==> src/rtl/core_control_fsm_pkg.sv <==
// Shared types and constants for the multicycle core control sequencer.
// Opcode constants carry an OPCODE_ prefix so they never clash with the mode enums.
package core_control_fsm_pkg;

  typedef logic [6:0] Opcode_t;
  typedef logic [2:0] Funct3_t;

  typedef enum logic [1:0] {
    NOP           = 2'd0,
    LOAD          = 2'd1,
    STORE_PRELOAD = 2'd2,
    STORE         = 2'd3
  } MemoryMode_t;

  typedef enum logic [1:0] {
    INCREMENT = 2'd0,
    JAL       = 2'd1,
    JALR      = 2'd2,
    BRANCH    = 2'd3
  } BranchALUMode_t;

  typedef enum logic {
    LUI   = 1'b0,
    AUIPC = 1'b1
  } ImmediateFormerMode_t;

  typedef enum logic {
    CURRENT_PC = 1'b0,
    NEXT_PC    = 1'b1
  } InstructionAddressSource_t;

  typedef struct packed {
    logic memory_output_enable;
    logic branch_alu_output_enable;
    logic alu_output_enable;
    logic immediate_former_output_enable;
  } RDSourceSelectLines_t;

  typedef enum logic [3:0] {
    IMM_FORM     = 4'd0,
    ALU          = 4'd1,
    JUMP         = 4'd2,
    BRANCH_CLASS = 4'd3,
    NOP_CLASS    = 4'd4,
    LOAD_CLASS   = 4'd5,
    STORE_CLASS  = 4'd6,
    HALT_CLASS   = 4'd7,
    ILLEGAL      = 4'd8
  } InstrClass_t;

  typedef logic [2:0] ControlState_t;
  localparam ControlState_t STATE_FETCH         = 3'd0;
  localparam ControlState_t STATE_EXECUTE       = 3'd1;
  localparam ControlState_t STATE_MEM_WAIT      = 3'd2;
  localparam ControlState_t STATE_STORE_PRELOAD = 3'd3;
  localparam ControlState_t STATE_STORE_COMMIT  = 3'd4;
  localparam ControlState_t STATE_HALT          = 3'd5;

  localparam Opcode_t OPCODE_LUI      = 7'b0110111;
  localparam Opcode_t OPCODE_AUIPC    = 7'b0010111;
  localparam Opcode_t OPCODE_OP_IMM   = 7'b0010011;
  localparam Opcode_t OPCODE_OP       = 7'b0110011;
  localparam Opcode_t OPCODE_JAL      = 7'b1101111;
  localparam Opcode_t OPCODE_JALR     = 7'b1100111;
  localparam Opcode_t OPCODE_BRANCH   = 7'b1100011;
  localparam Opcode_t OPCODE_MISC_MEM = 7'b0001111;
  localparam Opcode_t OPCODE_LOAD     = 7'b0000011;
  localparam Opcode_t OPCODE_STORE    = 7'b0100011;
  localparam Opcode_t OPCODE_SYSTEM   = 7'b1110011;

  localparam Funct3_t FUNCT3_SYSTEM_PRIV = 3'b000;

endpackage

==> src/rtl/core_control_fsm_opcode_classifier.sv <==
// Maps opcode/funct3 onto the instruction class the sequencer branches on.
module core_control_fsm_opcode_classifier
  import core_control_fsm_pkg::*;
(
  input  Opcode_t     opcode,
  input  Funct3_t     funct3,
  output InstrClass_t instr_class
);

  // Only the base-ISA opcodes are known; only ECALL/EBREAK are accepted from SYSTEM.
  always_comb begin
    instr_class = ILLEGAL;
    if (opcode[1:0] != 2'b11) begin
      instr_class = ILLEGAL;
    end else begin
      case (opcode)
        OPCODE_LUI, OPCODE_AUIPC:  instr_class = IMM_FORM;
        OPCODE_OP_IMM, OPCODE_OP:  instr_class = ALU;
        OPCODE_JAL, OPCODE_JALR:   instr_class = JUMP;
        OPCODE_BRANCH:             instr_class = BRANCH_CLASS;
        OPCODE_MISC_MEM:           instr_class = NOP_CLASS;
        OPCODE_LOAD:               instr_class = LOAD_CLASS;
        OPCODE_STORE:              instr_class = STORE_CLASS;
        OPCODE_SYSTEM: begin
          if (funct3 == FUNCT3_SYSTEM_PRIV) begin
            instr_class = HALT_CLASS;
          end else begin
            instr_class = ILLEGAL;
          end
        end
        default:                   instr_class = ILLEGAL;
      endcase
    end
  end

endmodule

==> src/rtl/core_control_fsm.sv <==
// Multicycle control sequencer: FETCH/EXECUTE plus memory wait states, sticky halt
// and a 64-bit retired-instruction counter.
module core_control_fsm
  import core_control_fsm_pkg::*;
#(
  parameter int unsigned MEM_LATENCY = 1
)
(
  input  logic                      clock,
  input  logic                      reset,
  input  logic [6:0]                opcode,
  input  logic [2:0]                funct3,
  output MemoryMode_t               memoryMode,
  output BranchALUMode_t            branchALUMode,
  output ImmediateFormerMode_t      immediateFormerMode,
  output RDSourceSelectLines_t      rdSourceSelect,
  output logic                      rdWriteEnable,
  output logic                      pcWriteEnable,
  output InstructionAddressSource_t instructionAddressSource,
  output logic                      halted,
  output logic                      illegalInstruction,
  output logic [63:0]               instretCount
);

  localparam logic [3:0] LATENCY_LOAD = 4'(MEM_LATENCY);

  ControlState_t state_r;
  ControlState_t next_state_s;
  logic [3:0]    count_r;
  logic          load_count_s;
  logic          set_halt_s;
  logic          set_illegal_s;
  logic          halted_r;
  logic          illegal_r;
  logic [63:0]   instret_r;
  InstrClass_t   instr_class_s;

  core_control_fsm_opcode_classifier u_classifier (
    .opcode      (opcode),
    .funct3      (funct3),
    .instr_class (instr_class_s)
  );

  // Output decode and next-state selection from the registered state.
  always_comb begin
    memoryMode               = NOP;
    branchALUMode            = INCREMENT;
    immediateFormerMode      = LUI;
    rdSourceSelect           = '0;
    rdWriteEnable            = 1'b0;
    pcWriteEnable            = 1'b0;
    instructionAddressSource = CURRENT_PC;
    next_state_s             = state_r;
    load_count_s             = 1'b0;
    set_halt_s               = 1'b0;
    set_illegal_s            = 1'b0;
    case (state_r)
      STATE_FETCH: next_state_s = STATE_EXECUTE;
      STATE_EXECUTE: begin
        case (instr_class_s)
          IMM_FORM: begin
            rdSourceSelect.immediate_former_output_enable = 1'b1;
            if (opcode == OPCODE_AUIPC) begin
              immediateFormerMode = AUIPC;
            end else begin
              immediateFormerMode = LUI;
            end
            rdWriteEnable = 1'b1;
            pcWriteEnable = 1'b1;
            instructionAddressSource = NEXT_PC;
            next_state_s = STATE_FETCH;
          end
          ALU: begin
            rdSourceSelect.alu_output_enable = 1'b1;
            rdWriteEnable = 1'b1;
            pcWriteEnable = 1'b1;
            instructionAddressSource = NEXT_PC;
            next_state_s = STATE_FETCH;
          end
          JUMP: begin
            rdSourceSelect.branch_alu_output_enable = 1'b1;
            if (opcode == OPCODE_JALR) begin
              branchALUMode = JALR;
            end else begin
              branchALUMode = JAL;
            end
            rdWriteEnable = 1'b1;
            pcWriteEnable = 1'b1;
            instructionAddressSource = NEXT_PC;
            next_state_s = STATE_FETCH;
          end
          BRANCH_CLASS: begin
            branchALUMode = BRANCH;
            pcWriteEnable = 1'b1;
            instructionAddressSource = NEXT_PC;
            next_state_s = STATE_FETCH;
          end
          NOP_CLASS: begin
            pcWriteEnable = 1'b1;
            instructionAddressSource = NEXT_PC;
            next_state_s = STATE_FETCH;
          end
          LOAD_CLASS: begin
            memoryMode = LOAD;
            load_count_s = 1'b1;
            next_state_s = STATE_MEM_WAIT;
          end
          STORE_CLASS: begin
            memoryMode = STORE_PRELOAD;
            load_count_s = 1'b1;
            next_state_s = STATE_STORE_PRELOAD;
          end
          HALT_CLASS: begin
            set_halt_s = 1'b1;
            next_state_s = STATE_HALT;
          end
          default: begin
            set_halt_s = 1'b1;
            set_illegal_s = 1'b1;
            next_state_s = STATE_HALT;
          end
        endcase
      end
      STATE_MEM_WAIT: begin
        memoryMode = LOAD;
        // The last wait cycle doubles as the load's commit cycle.
        if (count_r == 4'd1) begin
          rdSourceSelect.memory_output_enable = 1'b1;
          rdWriteEnable = 1'b1;
          pcWriteEnable = 1'b1;
          instructionAddressSource = NEXT_PC;
          next_state_s = STATE_FETCH;
        end else begin
          next_state_s = STATE_MEM_WAIT;
        end
      end
      STATE_STORE_PRELOAD: begin
        memoryMode = STORE_PRELOAD;
        if (count_r == 4'd1) begin
          next_state_s = STATE_STORE_COMMIT;
        end else begin
          next_state_s = STATE_STORE_PRELOAD;
        end
      end
      STATE_STORE_COMMIT: begin
        memoryMode = STORE;
        pcWriteEnable = 1'b1;
        instructionAddressSource = NEXT_PC;
        next_state_s = STATE_FETCH;
      end
      STATE_HALT: next_state_s = STATE_HALT;
      default:    next_state_s = STATE_FETCH;
    endcase
  end

  // State, latency counter, sticky flags and retirement count.
  always_ff @(posedge clock) begin
    if (!reset) begin
      state_r   <= STATE_FETCH;
      count_r   <= 4'd0;
      halted_r  <= 1'b0;
      illegal_r <= 1'b0;
      instret_r <= 64'd0;
    end else begin
      state_r <= next_state_s;
      if (load_count_s) begin
        count_r <= LATENCY_LOAD;
      end else if (count_r != 4'd0) begin
        count_r <= count_r - 4'd1;
      end else begin
        count_r <= count_r;
      end
      halted_r  <= halted_r | set_halt_s;
      illegal_r <= illegal_r | set_illegal_s;
      if (pcWriteEnable) begin
        instret_r <= instret_r + 64'd1;
      end else begin
        instret_r <= instret_r;
      end
    end
  end

  assign halted             = halted_r;
  assign illegalInstruction = illegal_r;
  assign instretCount       = instret_r;

endmodule

==> config.mk <==
export PLATFORM = asap7
export DESIGN_NAME = core_control_fsm
export DESIGN_NICKNAME = d
export VERILOG_FILES = /design/src/rtl/core_control_fsm_pkg.sv /design/src/rtl/core_control_fsm_opcode_classifier.sv /design/src/rtl/core_control_fsm.sv
export SDC_FILE = /design/constraint.sdc
export NUM_CORES = 1
export LEC_CHECK = 0
export BUFFER_PORTS_ARGS = -buffer_cell BUFx2_ASAP7_75t_R
export CORE_AREA = 1 1 12.7 12.9
export CORNER = TC
export CTS_BUF_LIST = BUFx4_ASAP7_75t_R
export CTS_CLUSTER_DIAMETER = 15
export DETAILED_ROUTE_END_ITERATION = 6
export DIE_AREA = 0 0 13.7 13.9
export PLACE_DENSITY = 0.76
export RECOVER_POWER = 100
export SYNTH_ARGS = -nofsm -noshare
export SYNTH_HDL_FRONTEND = slang
export SYNTH_SLANG_ARGS = --single-unit
==> constraint.sdc <==
# times in ps, capacitances in fF
create_clock -name clock -period 340 [get_ports clock]
set_input_delay 34 -clock clock [delete_from_list [all_inputs] [get_ports clock]]
set_output_delay 34 -clock clock [all_outputs]
set_load 1 [all_outputs]
==> out/metrics.yaml, run 1 <==
route:
  postRouteAntennaNets: 0
  drc_errors: 0
  m3_wirelength_um: 734
  route.m4.wl_um: 154
  drtIter0Drc: 148
  drt-vias-per-instance: 7.351
  wirelength_m2_um: 584
  route.final.wire_length_um: 1531
  firstDrtPassIters: 4
  vias: 5881
  detail_route.wl_per_cell_um: 1.914
sta:
  timing_hold_violations_final: 0
  setup_slack_ps: 7.957
  tightest_slew_ps: 191.6
  slew_violations: 0
  final.setup_skew_ps: 4.404
  min_period_over_period_pct: 97.66
  shortest_period_the_worst_path_allows_ps: 332.0
  hold_ws_ps: 33.96
  timing.max_slew.rel_slack_pct: 40.13
  fin_setup_tns_ps: 0
  grt_setup_unrepaired: "yes"
  number_of_failing_setup_endpoints_in_the_final_timing_report: 0
  fmax_mhz: 3012
placement:
  port-buffer-count: 89
  placement.cell_area_um2: 78.28
  place_ws_ps: 3.100
  gp_congestion: 0.5462
  hpwlAfterDp_um: 1144
  numPlacedInstances: 780
yosys:
  yosys.cell_count.top_type: "INVx1_ASAP7_75t_R"
  syn_inst: 589
  synth_commonest_cells: "INVx1_ASAP7_75t_R (90), OR3x1_ASAP7_75t_R (75), DFFHQNx1_ASAP7_75t_R (73), OR4x1_ASAP7_75t_R (39)"
  postSynthNetCount: 601
  post_synth.cell_area_avg_um2: 0.1140
  library_cell_with_the_largest_summed_area_after_synthesis: "DFFHQNx1_ASAP7_75t_R"
  post_synth_instance_area_um2: 67.16
  yosys_register_bits: 73
  async_reset_ff_share_pct: 0
  synth_seq_area_share_pct: 31.70
  synth_cell_type_count: 29
  synth.top_cells.by_area: "DFFHQNx1_ASAP7_75t_R (32%), OR3x1_ASAP7_75t_R (9.8%), OR4x1_ASAP7_75t_R (5.9%), INVx1_ASAP7_75t_R (5.9%), OAI21x1_ASAP7_75t_R (4.3%)"
  synth_top_area_share_pct: 31.70
  ys.warnings.count: 1
  dominantRegCellSynth: "DFFHQNx1_ASAP7_75t_R"
setup_path:
  cp-start-kind: "flop"
  largest_fanout_on_the_critical_path: 4
  cp_data_required_time_ps: 306
  critical_path_arrival_ps: 298
  timing.critical_path.to_type: "output pin"
  criticalPathCategory: "flop to output pin"
grt:
  wire_length_of_the_first_global_routing_pass_um: 2487
  pin_count_of_the_biggest_net_entering_global_routing: 78
  grt_use_total_pct: 9.773
  vias_in_the_first_global_route: 5439
  globalRouteOverflowTotal: 0
power_and_ir_drop:
  power_frac_comb_pct: 11.0
  worst_ir_drop_vdd_mv: 2.221
  power_frac_seq_pct: 56.2
  power.leakage_nw: 82.78
  totalPowerFinal_mw: 0.4563
  power_frac_clock_pct: 32.8
  p_per_area_mw_per_mm2: 5670
  power.share.switching_pct: 25.64
  power_report.internal_total_mw: 0.3393
  switchingPower_mw: 0.1170
finish:
  finalInstanceArea_um2: 80.48
  layout.core_utilization_pct: 59.43
  insertedDiodeCount: 0
  flow.area_growth_from_synthesis_pct: 19.84
  finalNetCount: 723
  post_route_cells_drive_above_1_share_pct: 34.45
  instances_no_fill: 800
die:
  dieArea_um2: 190.4
  fp.dieH_um: 13.90
  initial_utilization_pct: 49.59
  core-area_um2: 135.4
  die_w_um: 13.70
  rows: 43
  io_pins: 90
cts:
  cts.reportedPaths.clkPinSlew_ps: 22
  tritoncts: "done"
  clk_latency_ps: 64
  max-clock-path-buffers: 2
  tritoncts_num_sinks: 73
  cts_made_buffers: 9
  cts_htree_levels: 3
  master_cell_of_the_clock_root_buffer: "BUFx4_ASAP7_75t_R"
run_status:
  status: "finished, final reports clean"
worst_hold_path:
  worst_hold_path_type: "input pin to flop"
flow_run:
  drv_cap: 0
## flip-flops by register name, summed over array words and instances, names as in the netlist
| name | cells |
|---|---|
| count_r | 4 |
| instretCount | 64 |
| halted | 1 |
| illegalInstruction | 1 |
| state_r | 3 |
## layout by cell type (no fill, tap or decap), types with 13 or more instances in the layout
master / netlist / routed
BUFx3_ASAP7_75t_R: 1 / 54
DFFHQNx1_ASAP7_75t_R: 73 / 73
BUFx2_ASAP7_75t_R: 33 / 87
AND5x1_ASAP7_75t_R: 16 / 16
AND2x2_ASAP7_75t_R: 24 / 24
OR2x2_ASAP7_75t_R: 20 / 19
AND3x1_ASAP7_75t_R: 33 / 33
OR4x1_ASAP7_75t_R: 39 / 39
OA21x2_ASAP7_75t_R: 20 / 20
OR3x1_ASAP7_75t_R: 75 / 74
NOR2x1_ASAP7_75t_R: 23 / 23
INVx1_ASAP7_75t_R: 90 / 88
AO21x1_ASAP7_75t_R: 32 / 32
AND4x1_ASAP7_75t_R: 13 / 13
OAI21x1_ASAP7_75t_R: 25 / 25
## critical path: stages, from the launching register on
cell and delay (ps):
DFFHQNx1_ASAP7_75t_R 61, INVx1_ASAP7_75t_R 21, OR3x1_ASAP7_75t_R 35, BUFx3_ASAP7_75t_R 24
NOR2x1_ASAP7_75t_R 17, AND4x1_ASAP7_75t_R 37, OR3x1_ASAP7_75t_R 19, BUFx2_ASAP7_75t_R 19
## power groups by stage
stage	combinational (mW)	sequential (mW)	clock, mW
2_1_floorplan	0.0351	0.267	0
3_3_place_gp	0.0458	0.268	0
3_5_place_dp	0.0463	0.268	0
4_1_cts	0.0484	0.257	0.150
5_1_grt	0.0521	0.257	0.158
6_report	0.0500	0.257	0.150
## logic make-up (layout without fill, tap and decap cells)
logic type | after synthesis | count (layout) | synth area share [%]
xor gates and xnor gates | 2 | 2 | 0.4776
DFF | 73 | 73 | 31.70
and+or+nand+nor | 281 | 281 | 40.69
AOI/OAI and AO/OA | 107 | 107 | 17.13
buffers and inverters | 126 | 251 | 10.01
## what timing repair did
action | CTS | global route
setup buffers | 3 | 3
hold buffers | 0 | 0
endpoints found under the setup margin | 3 | 14
gates cloned | 0 | 0
resized for setup | 0 | 7
## worst paths after layout
kind / startpoint / end / slack, ps / cells after the start
hold / removal: reset / instretCount[53] / 34 / 3
setup reg to reg: instretCount[19] / instretCount[61] / 12 / 6
setup / recovery: state_r[2] / memoryMode[1] / 8 / 7
hold reg to reg: illegalInstruction / illegalInstruction / 69 / 2
## metal layers
metal	global-route usage, %	part of all wire, %	vias to the layer above
M1	-	-	2319
M2	22.27	38	3114
M3	19.38	48	379
M4	2.421	10	69
M5	3.585	3.7	0
M6	0	0	0
M7	0	0	-
## cell type report
| type | count | area (um2) |
|---|---|---|
| repair buffers | 147 | 12.12 |
| clock inverters | 2 | 0.1166 |
| fillers | 745 | 54.94 |
| inverters | 90 | 3.980 |
| flip-flops and latches | 73 | 21.29 |
| clock buffers | 12 | 1.225 |
| well taps | 86 | 2.508 |
| multi-input cells | 390 | 39.25 |
No activity file was read; power rests on OpenSTA's default activity.
==> inputs of run 2 (changes only) <==
ABC_AREA = 1   (was unset)
CORE_AREA = 1 1 13.5 13.7   (was 1 1 12.7 12.9)
DIE_AREA = 0 0 14.5 14.7   (was 0 0 13.7 13.9)
PLACE_DENSITY = 0.74   (was 0.76)
SLEW_MARGIN = 20   (was unset)
==> run 2 against run 1 <==
- critical path depth stayed put
- die area is 12% higher
- critical path type unchanged
- combinational power grew to 3.1 times the previous value
==> out/metrics.yaml, run 2 <==
placement:
  hpwlAfterDp_um: 1203  # +5.1%
  port-buffer-count: 89  # unchanged
  gp_congestion: 0.5349  # -2.1%
  numPlacedInstances: 843  # +8.1%
yosys:
  synth_cell_type_count: 32  # +10%
  synth_commonest_cells: "INVx1_ASAP7_75t_R (95), NOR2x1_ASAP7_75t_R (91), NAND2x1_ASAP7_75t_R (79), DFFHQNx1_ASAP7_75t_R (73), AND3x1_ASAP7_75t_R (58)"
  post_synth_instance_area_um2: 75.95  # +13%
  synth_top_area_share_pct: 28.03  # -3.7 points
  async_reset_ff_share_pct: 0  # unchanged
  synth.top_cells.by_area: "DFFHQNx1_ASAP7_75t_R (28%), NOR2x1_ASAP7_75t_R (10%), NAND2x1_ASAP7_75t_R (9.1%), AND3x1_ASAP7_75t_R (6.7%), OAI21x1_ASAP7_75t_R (5.7%)"
  post_synth.cell_area_avg_um2: 0.1146  # +0.47%
  dominantRegCellSynth: "DFFHQNx1_ASAP7_75t_R"
  library_cell_with_the_largest_summed_area_after_synthesis: "DFFHQNx1_ASAP7_75t_R"
  synth_seq_area_share_pct: 28.03  # -3.7 points
  yosys.cell_count.top_type: "INVx1_ASAP7_75t_R"
  ys.warnings.count: 1  # unchanged
  yosys_register_bits: 73  # unchanged
  postSynthNetCount: 675  # +12%
  syn_inst: 663  # +13%
cts:
  cts.reportedPaths.clkPinSlew_ps: 24  # +2 ps
  cts_htree_levels: 3  # unchanged
  master_cell_of_the_clock_root_buffer: "BUFx4_ASAP7_75t_R"
  clk_latency_ps: 64  # about the same
  tritoncts_num_sinks: 73  # unchanged
  max-clock-path-buffers: 2  # unchanged
  cts_made_buffers: 9  # unchanged
  tritoncts: "done"
  cts-hold-fix-buffers: 0  # unchanged
setup_path:
  ff2ff_setup_slack_ps: 14  # +2 ps
  r2r_end: "instretCount[47]"
  criticalPathCategory: "flop to output pin"
  worst_r2r_startpoint: "state_r[1]"
  cp_data_required_time_ps: 306  # about the same
  critical_path_arrival_ps: 294  # -4 ps
  timing.critical_path.to_type: "output pin"
  cp-start-kind: "flop"
  number_of_cells_on_the_worst_reg_to_reg_path: 10  # +4
  largest_fanout_on_the_critical_path: 7  # +3
  critical-path-slowest-cell: "DFFHQNx1_ASAP7_75t_R"
  critical_path.most_common_cell: "BUFx3_ASAP7_75t_R"
  critical_path_cell_by_cell: "INVx2 > AND3x1 > BUFx3 > OA21x2 > AND3x4 > AO21x1 > BUFx3"
  crit_path_max_incr_delay_ps: 70  # +8 ps
finish:
  flow.area_growth_from_synthesis_pct: 15.70
  instances_no_fill: 872  # +9.0%
  post_route_cells_drive_above_1_share_pct: 29.74  # -4.7 points
  finalNetCount: 788  # +9.0%
  most_frequent_cells_in_the_layout: "INVx1_ASAP7_75t_R (98), BUFx2_ASAP7_75t_R (97), NOR2x1_ASAP7_75t_R (91), NAND2x1_ASAP7_75t_R (79), DFFHQNx1_ASAP7_75t_R (73)"
  largest_register_ffs: 64  # unchanged
  layout_commonest_cell: "INVx1_ASAP7_75t_R"
  insertedDiodeCount: 0  # unchanged
sta:
  grt_setup_unrepaired: "yes"
  slew_violations: 0  # unchanged
  number_of_failing_setup_endpoints_in_the_final_timing_report: 0  # unchanged
  fin_setup_tns_ps: 0  # unchanged
  tightest_slew_ps: 75.66  # -115.9 ps
  timing_hold_violations_final: 0  # unchanged
  min_period_over_period_pct: 96.38  # -1.3 points
  timing.max_slew.rel_slack_pct: 76.36  # +36 points
  hold_ws_ps: 10.30  # -23.66 ps
  fmax_mhz: 3052  # +1.3%
  shortest_period_the_worst_path_allows_ps: 327.7  # -4.344 ps
  final.setup_skew_ps: 4.288  # -0.1160 ps
die:
  initial_utilization_pct: 49.02  # -0.57 points
  io_pins: 90  # unchanged
  fp.dieH_um: 14.70  # +5.8%
  dieArea_um2: 213.2  # +12%
  rows: 46  # +7.0%
  die_w_um: 14.50  # +5.8%
  core-area_um2: 154.9  # +14%
power_and_ir_drop:
  power_frac_comb_pct: 26.9  # +16 points
  power_frac_clock_pct: 25.4  # -7.4 points
  totalPowerFinal_mw: 0.5852  # +28%
  worst_ir_drop_vdd_mv: 2.714  # +22%
  switchingPower_mw: 0.1836  # +57%
  power_report.internal_total_mw: 0.4015  # +18%
  power.leakage_nw: 79.71  # -3.7%
  power.share.switching_pct: 31.38  # +5.7 points
  power_frac_seq_pct: 47.7  # -8.5 points
  p_per_area_mw_per_mm2: 6660  # +17%
worst_hold_path:
  worst_hold_path_type: "input pin to flop"
  hold-path-endpoint: "instretCount[52]"
  hold_path_depth: 3  # unchanged
  min-delay-start: "reset"
grt:
  vias_in_the_first_global_route: 5602  # +3.0%
  grt_use_total_pct: 9.358  # -0.42 points
  grt_util_m3_pct: 20.21  # +0.83 points
  grt_util_m4_pct: 2.792  # +0.37 points
  wire_length_of_the_first_global_routing_pass_um: 2577  # +3.6%
  pin_count_of_the_biggest_net_entering_global_routing: 40  # -49%
  m2_usage_pct: 19.51  # -2.8 points
  busiest_layer: "M3"
  globalRouteOverflowTotal: 0  # unchanged
route:
  drc_errors: 0  # unchanged
  drt-vias-per-instance: 6.586  # -10%
  postRouteAntennaNets: 0  # unchanged
  drtIter0Drc: 92  # -38%
  vias: 5743  # -2.3%
  firstDrtPassIters: 4  # unchanged
  detail_route.wl_per_cell_um: 1.851  # -3.3%
  route.final.wire_length_um: 1614  # +5.4%
run_status:
  status: "finished, final reports clean"
flow_run:
  drv_cap: 0  # unchanged
[run 2: kinds of logic (layout without fill, tap and decap cells)]
logic type,Yosys count,in the layout,share of synthesized area (%)
buffers and inverters,127,244,8.984
AO/OA/AOI/OAI,116,116,16.87
flip-flops,73,73,28.03
AND/OR/NAND/NOR,339,339,44.42
XOR/XNOR,8,8,1.689
[run 2: worst max path at each step]
stage                          startpoint  depth (start not counted)                to
final                          state_r[0]                          7  branchALUMode[0]
after global routing           state_r[0]                          7  branchALUMode[0]
after CTS                      state_r[0]                          7  branchALUMode[0]
after detailed placement       state_r[1]                         10  instretCount[49]
after global placement         state_r[1]                         10  instretCount[49]
after floorplan           instretCount[1]                          8  instretCount[35]
[run 2: repair_timing]
item	4_1_cts	5_1_grt
endpoints found under the hold margin	0	0
pin swaps	0	2
setup buffers	4	8
cloned	1	1
setup endpoints to repair	3	4
gates resized for setup	1	5
[run 2: stage by stage]
step           util (%)  cell area (um2)  setup slack (ps)
3_5_place_dp      55.01            85.22             15.88
2_1_floorplan         -            75.95             29.41
5_1_grt           56.72            87.87            -2.286
4_1_cts           56.20            87.07            0.1759
6_report          56.72            87.87             12.30
3_3_place_gp      55.01            85.22             27.37
[run 2: per-layer routing]
metal / share of wire [%] / wire length, um
M2: 37 / 605
M3: 52 / 834
M4: 7.4 / 120
M5: 3.3 / 53
M6: 0 / 0
M7: 0 / 0
[run 2: power by group through the flow]
stage | sequential [mW] | combinational [mW] | clock (mW)
5_1_grt | 0.280 | 0.165 | 0.159
2_1_floorplan | 0.291 | 0.118 | 0
3_3_place_gp | 0.291 | 0.133 | 0
3_5_place_dp | 0.292 | 0.135 | 0
4_1_cts | 0.279 | 0.146 | 0.152
6_report | 0.279 | 0.157 | 0.149
[run 2: critical path: cells and delay by family, from the launching register on]
kind	cells	cell delay, ps
simple gates	2	57
flops	1	70
buf+inv	3	60
compound gates	2	43
[run 2: final cells by class]
| cell class | instances | area (um2) |
|---|---|---|
| well taps | 92 | 2.683 |
| multi-input cells | 463 | 47.97 |
| repair buffers | 123 | 9.798 |
| fillers | 884 | 67.05 |
| clock inverters | 4 | 0.2479 |
| clock buffers | 11 | 1.123 |
| flip-flops and latches | 73 | 21.29 |
| inverters | 106 | 4.768 |
